<file path="config.mk">
export PLATFORM = asap7
export DESIGN_NAME = tx_channel_arbiter_flat
export DESIGN_NICKNAME = d
export VERILOG_FILES = /design/src/rtl/tx_channel_arbiter_if.sv /design/src/rtl/tx_channel_arbiter.sv /design/src/flat_wrapper.sv
export SDC_FILE = /design/constraint.sdc
export NUM_CORES = 1
export LEC_CHECK = 0
export ABC_CLOCK_PERIOD_IN_PS = 270
export BUFFER_PORTS_ARGS = -buffer_cell BUFx2_ASAP7_75t_R
export CORE_MARGIN = 2.5
export CORE_UTILIZATION = 50
export CORNER = TC
export CTS_BUF_LIST = BUFx16f_ASAP7_75t_R
export DETAILED_ROUTE_END_ITERATION = 7
export GPL_ROUTABILITY_DRIVEN = 1
export PLACE_DENSITY = 0.86
export RECOVER_POWER = 25
export REMOVE_ABC_BUFFERS = 1
export SYNTH_ARGS = -nofsm -noshare
export SYNTH_HDL_FRONTEND = slang
export SYNTH_SLANG_ARGS = --single-unit
</file>
<file path="constraint.sdc">
# times in ps, capacitances in fF
create_clock -name clk -period 270 [get_ports clk]
set_clock_uncertainty 20 [all_clocks]
set_input_delay 40.5 -clock clk [delete_from_list [all_inputs] [get_ports clk]]
set_output_delay 40.5 -clock clk [all_outputs]
set_load 2 [all_outputs]
</file>
<file path="src/rtl/tx_channel_arbiter_if.sv">
// Signal bundle between tx_channel_arbiter, its four channel FIFOs and the shared UART.
// The master modport is the arbiter side; the slave modport is the FIFO/UART side.
interface tx_channel_arbiter_if;
  logic [3:0]  full;
  logic [31:0] chData;
  logic        txBusy;
  logic [3:0]  oRdclk;
  logic        oNewData;
  logic [7:0]  oData;
  logic [1:0]  oChannel;
  logic        oBusy;

  modport master (
    input  full, chData, txBusy,
    output oRdclk, oNewData, oData, oChannel, oBusy
  );

  modport slave (
    output full, chData, txBusy,
    input  oRdclk, oNewData, oData, oChannel, oBusy
  );
endinterface

</file>
<file path="src/rtl/tx_channel_arbiter.sv">
// Round-robin arbiter that drains BURST_LEN bytes per grant from one of four FIFOs into one UART.
// Define TX_CH_HEADER_EN to precede every burst with a 0xA0|channel header byte.
module tx_channel_arbiter #(
  parameter int BURST_LEN = 32,
  parameter int NCH       = 4
) (
  input logic                  clk,
  input logic                  rst,
  tx_channel_arbiter_if.master bus
);
  localparam logic [5:0] CNT_LAST = 6'(BURST_LEN - 1);

  typedef enum logic [2:0] {IDLE, HDR, RD, WT, LAT, SEND, GUARD, DRAIN} state_t;

  state_t     r_state;
  logic [1:0] r_last;
  logic [1:0] r_chan;
  logic [5:0] r_cnt;
  logic [3:0] r_rdclk;
  logic       r_new;
  logic [7:0] r_data;

  logic [1:0] w_grant;
  logic       w_any;
  logic [7:0] w_ch_byte;
  logic       w_hdr_pend;

  // Scan from the channel after the last grant; the closest requester wins.
  always_comb begin
    // NOTE: default first, so no path leaves w_grant unassigned and no latch is inferred.
    w_grant = r_last;
    for (int i = NCH; i >= 1; i--) begin
      if (bus.full[r_last + 2'(i)]) w_grant = r_last + 2'(i);
    end
  end

  assign w_any     = |bus.full;
  assign w_ch_byte = bus.chData[{r_chan, 3'b000} +: 8];

`ifdef TX_CH_HEADER_EN
  logic r_hdr;

  // Marks that the current DRAIN wait belongs to the header byte, so cntB must not advance.
  always_ff @(posedge clk) begin
    if (!rst) begin
      r_hdr <= 1'b0;
    end else if (r_state == HDR) begin
      r_hdr <= 1'b1;
    end else if (r_state == DRAIN && !bus.txBusy) begin
      r_hdr <= 1'b0;
    end
  end

  assign w_hdr_pend = r_hdr;
`else
  assign w_hdr_pend = 1'b0;
`endif

  always_ff @(posedge clk) begin
    if (!rst) begin
      r_state <= IDLE;
      r_last  <= 2'd3;
      r_chan  <= 2'd0;
      r_cnt   <= 6'd0;
      r_rdclk <= 4'd0;
      r_new   <= 1'b0;
      r_data  <= 8'h00;
    end else begin
      // NOTE: strobes default low and are raised only by their own state; non-blocking
      // assignments keep every read in this block on the pre-edge value.
      r_rdclk <= 4'd0;
      r_new   <= 1'b0;
      case (r_state)
        IDLE: begin
          if (w_any) begin
            r_chan <= w_grant;
            r_last <= w_grant;
            r_cnt  <= 6'd0;
`ifdef TX_CH_HEADER_EN
            r_state <= HDR;
`else
            r_state <= RD;
`endif
          end
        end
`ifdef TX_CH_HEADER_EN
        HDR: begin
          r_data  <= 8'hA0 | {6'd0, r_chan};
          r_new   <= 1'b1;
          r_state <= GUARD;
        end
`endif
        RD: begin
          r_rdclk <= 4'b0001 << r_chan;
          r_state <= WT;
        end
        WT:   r_state <= LAT;
        LAT: begin
          r_data  <= w_ch_byte;
          r_state <= SEND;
        end
        SEND: begin
          r_new   <= 1'b1;
          r_state <= GUARD;
        end
        // The UART raises txBusy one cycle after the strobe; GUARD skips that blind cycle.
        GUARD: r_state <= DRAIN;
        DRAIN: begin
          if (!bus.txBusy) begin
            if (w_hdr_pend) begin
              r_state <= RD;
            end else if (r_cnt == CNT_LAST) begin
              r_state <= IDLE;
            end else begin
              r_cnt   <= r_cnt + 6'd1;
              r_state <= RD;
            end
          end
        end
        default: r_state <= IDLE;
      endcase
    end
  end

  assign bus.oRdclk   = r_rdclk;
  assign bus.oNewData = r_new;
  assign bus.oData    = r_data;
  assign bus.oChannel = r_chan;
  assign bus.oBusy    = (r_state != IDLE);

endmodule
</file>
<file path="src/flat_wrapper.sv">
// flat-port wrapper written by rule: the top's interface ports become plain ports
module tx_channel_arbiter_flat 
#(
  parameter int BURST_LEN = 32,
  parameter int NCH       = 4
)
  (clk, rst, bus_full, bus_chData, bus_txBusy, bus_oRdclk, bus_oNewData, bus_oData, bus_oChannel, bus_oBusy);
  tx_channel_arbiter_if bus_i ();
  input logic clk;
  input logic rst;
  input wire logic [$bits(bus_i.full)-1:0] bus_full;
  input wire logic [$bits(bus_i.chData)-1:0] bus_chData;
  input wire logic [$bits(bus_i.txBusy)-1:0] bus_txBusy;
  output wire logic [$bits(bus_i.oRdclk)-1:0] bus_oRdclk;
  output wire logic [$bits(bus_i.oNewData)-1:0] bus_oNewData;
  output wire logic [$bits(bus_i.oData)-1:0] bus_oData;
  output wire logic [$bits(bus_i.oChannel)-1:0] bus_oChannel;
  output wire logic [$bits(bus_i.oBusy)-1:0] bus_oBusy;
  assign bus_i.full = bus_full;
  assign bus_i.chData = bus_chData;
  assign bus_i.txBusy = bus_txBusy;
  assign bus_oRdclk = bus_i.oRdclk;
  assign bus_oNewData = bus_i.oNewData;
  assign bus_oData = bus_i.oData;
  assign bus_oChannel = bus_i.oChannel;
  assign bus_oBusy = bus_i.oBusy;
  tx_channel_arbiter #(.BURST_LEN(BURST_LEN), .NCH(NCH)) u_core (.clk(clk), .rst(rst), .bus(bus_i));
endmodule
</file>
==> results of run 1 <==
==> Yosys cell counts, types with 3 or more instances <==
master and instances:
AND2x2 23, AND3x1 7, AND4x1 4, AO21x1 26, AO32x1 3, BUFx2 5, BUFx3 3, DFFHQNx1 26
INVx1 32, NAND2x1 10, OA211x2 14, OA21x2 15, OR2x2 10, OR3x1 9, OR4x1 3
==> sequential cells by signal, summed over array words and instances, names as in the netlist <==
signal	cells
u_core.bus.oData	8
u_core.r_cnt	6
u_core.bus.oRdclk	4
u_core.r_state	3
u_core.bus.oChannel	2
u_core.r_last	2
u_core.bus.oNewData	1
==> power groups by stage <==
stage | Clock (µW) | Combinational (µW) | Sequential, µW
CTS | 116 | 106 | 132
finish | 115 | 105 | 132
global route | 120 | 110 | 132
global placement | 0 | 105 | 135
floorplan | 0 | 74.2 | 138
detailed placement | 0 | 106 | 135
==> cell type report <==
class / instances / area share (%)
clock buffers: 3 / 3.30
inverters: 34 / 5.14
multi-input cells: 134 / 44.4
flip-flops and latches: 26 / 26.0
well taps: 48 / 4.80
repair buffers: 64 / 16.4
==> final timing paths <==
path                                    endpoint  slack [ps]  depth (start not counted)
setup / recovery    u_core.r_cnt[0]$_SDFFE_PN0P_           8                          5
hold / removal    u_core.r_state[0]$_SDFFE_PN0P_          15                          3
setup reg to reg    u_core.r_cnt[0]$_SDFFE_PN0P_           8                          5
hold reg to reg     u_core.r_cnt[5]$_SDFFE_PN0P_          42                          2
==> tightest hold or removal path, cell delays in order <==
cell	delay, ps
BUFx2	16
INVx1	16
AOI21x1	11
==> cells by family (layout without fill, tap and decap cells) <==
family / count (synthesis) / count (layout) / share of synthesized area (%)
simple gates: 72 / 72 / 29.1
compound gates: 62 / 62 / 27.6
buf+inv: 43 / 101 / 10.0
flops: 26 / 26 / 33.2
==> through the flow <==
| stage | worst slack [ps] | area [µm²] | cells |
|---|---|---|---|
| floorplan | -9.25 | 22.0 | 194 |
| global placement | 21.2 | 28.3 | 306 |
| detailed placement | 19.4 | 28.3 | 306 |
| CTS | 14.5 | 29.2 | 309 |
| global route | 3.93 | 29.2 | 309 |
| finish | 8.07 | 29.2 | 309 |
==> layer usage <==
layer,track usage (%),up-vias
M6,0,0
M5,3.71,0
M7,0,-
M2,8.70,957
M3,8.86,116
M1,-,804
M4,1.89,37
==> impl_results.md, run 1 <==
* Outcome: completed
* Sequential cell area at between 7 and 8 µm²
* Crit. Startpoint: u_core.r_state[0]$_SDFFE_PN0P_
* Ant. Diodes at 0
* Cells after Synth at just over 200
* NumNets Final at around 300
* CP Cell Sequence: INVx1, AND3x1, OA21x2, OR3x1, OA211x2
* Post-synthesis sequential area ratio at around a third
* Multi-input logic area at between 10 and 15 µm²
* Hpwl dp at 434 µm
* CP delay by family, top: simple AND/OR/NAND/NOR gates
* Num CTS Buffers at 3
* Synth top area share at about a third
* Most frequent cells in the layout: BUFx2, INVx1, AO21x1, DFFHQNx1, AND2x2
* Worst Path Arrival at approximately 270 ps
* Routed wl M3 at around 240 µm
* M2 WL at ~180 µm
* HP Class: in -> reg
* Pwr Density at ~12000 nW/µm²
* Leakage power at 0.0273 µW
* Syn Std Cell Area at between 20 and 25 µm²
* Worst Hold Launch: rst
* CTS tree: done
* Internal power at 263 µW
* Worst EP required at 276 ps
* Most common cell after layout, fill and taps aside: BUFx2
* Setup crit end kind: flip-flop
* Max Freq at between 3000 and 4000 MHz
* Grt ovf at 0
* Hold Fails Final Rpt at 0
* WL final at around 530 µm
* Synth warn at 1
* Synth Area per Inst at approximately 0.11 µm²
* Sequential power share at a little under two fifths
* Filler cell count at roughly 240
* Gpl congestion at between 0.4 and 0.5
* Largest stage delay, worst path at ~64 ps
* Total net switching power at approximately 89 µW
* Crit Path Max Fanout at 7
* Clock sink count at 26
* Critical path's slowest cell: DFFHQNx1
* Synth Register Bits at 26
* Crit path buf inv count at 1
* Area leader, netlist: DFFHQNx1
* Core Area at around 43 µm²
* ANT nets after route at 0
* Die H at about 12 µm
* WL per Instance at about 1.7 µm
* Starting Density at a little over half
* WL M4 at 55 µm
* Sw Ratio at 25.3%
* Max-cap violation count at 0
* Startpoint types: flip-flop
* Clock Pin Slew Worst Setup and Hold Paths at approximately 11 ps
* Largest net degree at the start of global routing at 23
* Worst slew margin at roughly three quarters
* Global-route usage over all layers at between 4 and 5%
* Ys flop type: DFFHQNx1
* Die width at between 10 and 15 µm
* Initial DRC Count at 60
* Number of port buffers at 54
* Fin. max-slew vios at 0
* Setup bufs post-CTS at 0
* Synth top area cells: DFFHQNx1, AO21x1, AND2x2
* Htree depth at 1
* Total design power at roughly 350 µW
* Comb power frac at 29.9%
* Setup CP Type: reg -> reg
* Hold-fix buffers, CTS at 0
* Tmin final at between 200 and 300 ps
* Area Overhead vs Synth at 27.9%
* Root Driver: BUFx16f
* Die Area at 138 µm²
* Fin crit share at between 90% and 100%
* Post-CTS Resized at 0
* VDD IR max at 5.61 mV
* DRC at 0
* Number of global-route vias before repair at approximately 1800
* Post-synth ARST share at 0%
* TritonRoute pass-1 iters at 3
* Reg-to-Reg Start: u_core.r_state[0]$_SDFFE_PN0P_
* Worst skew pair latency at 37 ps
* Library cells used by synthesis at 26
* Vias per inst at approximately 6.2
* Row count at 24
* Top Ports at 55
* Highest Signal Layer: M5
* Hold_ws at 14.9 ps
* Final setup fails at 0
* First-pass GRT wire length at between 800 and 900 µm
* Worst slew pin tran at 84.7 ps
* Max Root-Sink Buffers at 2
* Layout cell share with drive strength beyond 1 at 50.6%
* RSZ-0062 raised after global routing: no
* Total negative slack at 0 ps
* Clock power frac at around 33%
* Post-layout util at just under 70%
* Vias post-DR at 1914
(Power assumes the default switching activity.)
==> run 2, diff against run 1 <==
ABC_AREA = 1   (was not set)
CORE_MARGIN = not set   (was 2.5)
PLACE_DENSITY = 0.85   (was 0.86)
==> run 2 against run 1 <==
Core utilization shrank 2.9 points. Highest routed layer unchanged. Sequential power grew 4%. Maximum frequency grew 2.5%. Flip-flop and latch count is the same. Cell area grew 10%. Largest cell class unchanged.
==> impl_results.md, run 2 <==
* Crit path buf inv count at 2 (+1)
* Area leader, netlist: DFFHQNx1
* Root Driver: BUFx16f
* Synth warn at 1 (unchanged)
* Max-cap violation count at 0 (unchanged)
* Clock power frac at 26.3% (-6.4 points)
* Crit. Startpoint: u_core.r_state[0]$_SDFFE_PN0P_
* Post-synthesis sequential area ratio at 29.3% (-3.9 points)
* Hold Fails Final Rpt at 0 (unchanged)
* CP Cell Sequence: AND3x1, INVx1, BUFx2
* TritonRoute pass-1 iters at 2 (-1)
* Synth cell count leaders: OA21x2, INVx1, DFFHQNx1
* Starting Density at 51.7% (-0.93 points)
* Post-DP Area at 31.2 µm² (+10%)
* Largest stage delay, worst path at 72 ps (+7 ps)
* Sequential cell area at 7.58 µm² (unchanged)
* CP delay by family, top: flip-flops
* Hpwl dp at 399 µm (-8.1%)
* Inst Count DP at 323 (+5.6%)
* Setup CP Type: reg -> out
* Global-route usage over all layers at 7.48% (+2.8 points)
* Worst skew pair latency at 38 ps (about the same)
* CP endpoint: bus_oBusy
* Largest net degree at the start of global routing at 21 (-8.7%)
* Leakage power at 0.0298 µW (+9.3%)
* Top Ports at 55 (unchanged)
* Worst path depth at 3 (-2)
* Num CTS Buffers at 3 (unchanged)
* Worst Hold Launch: bus_txBusy
* Critical R2R Capture: u_core.r_cnt[4]$_SDFFE_PN0P_
* Reg-to-Reg Start: u_core.r_cnt[2]$_SDFFE_PN0P_
* Critical path's slowest cell: DFFHQNx1
* Post-CTS Resized at 0 (unchanged)
* CTS tree: done
* Worst slew margin at 72.0% (-1.5 points)
* Startpoint types: flip-flop
* Die H at 9.19 µm (-22%)
* Synth top area cells: DFFHQNx1, OA21x2, AOI21x1
* Multi-input logic area at 15.6 µm² (+21%)
* Tmin final at 256 ps (-6.33 ps)
* Initial DRC Count at 48 (-20%)
* Htree depth at 1 (unchanged)
* ANT nets after route at 0 (unchanged)
* Grt ovf at 0 (unchanged)
* Layout cell share with drive strength beyond 1 at 47.6% (-2.9 points)
* Vias post-DR at 2011 (+5.1%)
* Syn Std Cell Area at 25.9 µm² (+13%)
* Sequential power share at 29.7% (-7.8 points)
* Final setup fails at 0 (unchanged)
* Crit Path Max Fanout at 7 (unchanged)
* First-pass GRT wire length at 836 µm (+0.12%)
* Most common cell after layout, fill and taps aside: BUFx2
* Core Area at 50.0 µm² (+15%)
* Final std cells w/o fill at 327 (+5.8%)
* Max Freq at 3910 MHz (+2.5%)
* Most common cell in the synthesized netlist: OA21x2
* Row count at 26 (+8.3%)
* Setup crit end kind: output pin
* Comb power frac at 44.0% (+14 points)
* Post-synth ARST share at 0% (unchanged)
* Total net switching power at 156 µW (+75%)
* R2r setup slk at 18 ps (+10 ps)
* Fin. max-slew vios at 0 (unchanged)
* RSZ-0062 raised after global routing: no
* Die width at 9.19 µm (-22%)
* Synth top area share at 29.3% (-3.9 points)
* Ys flop type: DFFHQNx1
* Clock Pin Slew Worst Setup and Hold Paths at 13 ps (about the same)
* Ant. Diodes at 0 (unchanged)
* Synth Area per Inst at 0.118 µm² (+5.0%)
* Die Area at 84.5 µm² (-39%)
* Synth Register Bits at 26 (unchanged)
* Fin crit share at 94.7% (-2.3 points)
* Number of global-route vias before repair at 1992 (+12%)
* Library cells used by synthesis at 31 (+19%)
* Cells after Synth at 219 (+7.9%)
* WL per Instance at 1.47 µm (-15%)
* Filler cell count at 259 (+8.8%)
* Sw Ratio at 33.9% (+8.6 points)
* Most frequent cells in the layout: BUFx2, OA21x2, INVx1
* DRC at 0 (unchanged)
* Outcome: completed
* VDD IR max at 4.53 mV (-19%)
* Cell area after layout at 32.2 µm² (+10%)
* HP Class: in -> reg
* Area Overhead vs Synth at 24.6%
* WL final at 481 µm (-9.8%)
* Reg2reg path depth at 7 (+2)
* Gpl congestion at 0.513 (+4.4%)
* Pwr Density at 14300 nW/µm² (+18%)
* Setup bufs post-CTS at 0 (unchanged)
* Worst slew pin tran at 89.6 ps (+4.93 ps)
* Number of port buffers at 54 (unchanged)
* Vias per inst at 6.15 (-0.72%)
* Max Root-Sink Buffers at 2 (unchanged)
* Hold-fix buffers, CTS at 0 (unchanged)
* NumNets Final at 315 (+4.3%)
* Max reg flops at 8 (unchanged)
* Worst EP required at 210 ps (-66 ps)
* Internal power at 304 µW (+15%)
* Total negative slack at 0 ps (unchanged)
* Clock sink count at 26 (unchanged)
* Worst Path Arrival at 195 ps (-72 ps)
run 2: power by group through the flow:
| stage | clock [µW] | combinational [µW] | sequential, µW |
|---|---|---|---|
| 2_1_floorplan | 0 | 152 | 150 |
| 3_3_place_gp | 0 | 201 | 139 |
| 3_5_place_dp | 0 | 203 | 139 |
| 4_1_cts | 122 | 203 | 136 |
| 5_1_grt | 125 | 213 | 137 |
| 6_report | 121 | 202 | 137 |
run 2: tightest hold or removal path, stage by stage:
cell	delay, ps
BUFx2	18
NAND2x1	19
AOI21x1	11
run 2: layout make-up:
cell class / instances / area share, %
multi-input combinational: 147 / 48.5
sequential: 26 / 23.5
timing repair buffer: 63 / 14.8
inverter: 35 / 5.25
tap: 52 / 4.71
clock buffer: 3 / 2.99
clock inverter: 1 / 0.226
run 2: stage by stage:
stage / hold slack [ps] / util, % / setup slack [ps] / power [µW]
final: 19.7 / 64.4 / 14.4 / 460
after global routing: 21.6 / 64.4 / 9.64 / 475
after CTS: 19.7 / 64.4 / 6.26 / 461
after detailed placement: 34.2 / 62.3 / 14.7 / 342
after global placement: 33.1 / 62.3 / 17.8 / 340
after floorplan: 21.0 / - / -8.14 / 301
run 2: worst min path at each step:
stage                     slack (ps)                        endpoint  depth (start not counted)
final                             20  u_core.r_state[0]$_SDFFE_PN0P_                          3
after global routing              22  u_core.r_state[0]$_SDFFE_PN0P_                          3
after CTS                         20  u_core.r_state[0]$_SDFFE_PN0P_                          3
after detailed placement          34    u_core.r_cnt[4]$_SDFFE_PN0P_                          1
after global placement            33    u_core.r_cnt[4]$_SDFFE_PN0P_                          1
after floorplan                   21    u_core.r_cnt[4]$_SDFFE_PN0P_                          2
run 2: cell families (layout without fill, tap and decap cells):
logic type	count (synthesis)	count (layout)	synth area share [%]
compound gates	85	85	35.1
simple gates	59	59	23.4
buf+inv	46	102	10.3
flops	26	26	29.3
xor+xnor	3	3	1.92
run 2: layer usage:
| layer | share of wire, % | wire length, µm | global-route usage [%] | vias up |
|---|---|---|---|---|
| M1 | - | - | - | 836 |
| M2 | 36 | 173 | 15.8 | 1005 |
| M3 | 46 | 221 | 14.3 | 117 |
| M4 | 8.1 | 39 | 1.68 | 53 |
| M5 | 9.8 | 47 | 4.75 | 0 |
| M6 | 0 | 0 | 0 | 0 |
| M7 | 0 | 0 | 0 | - |
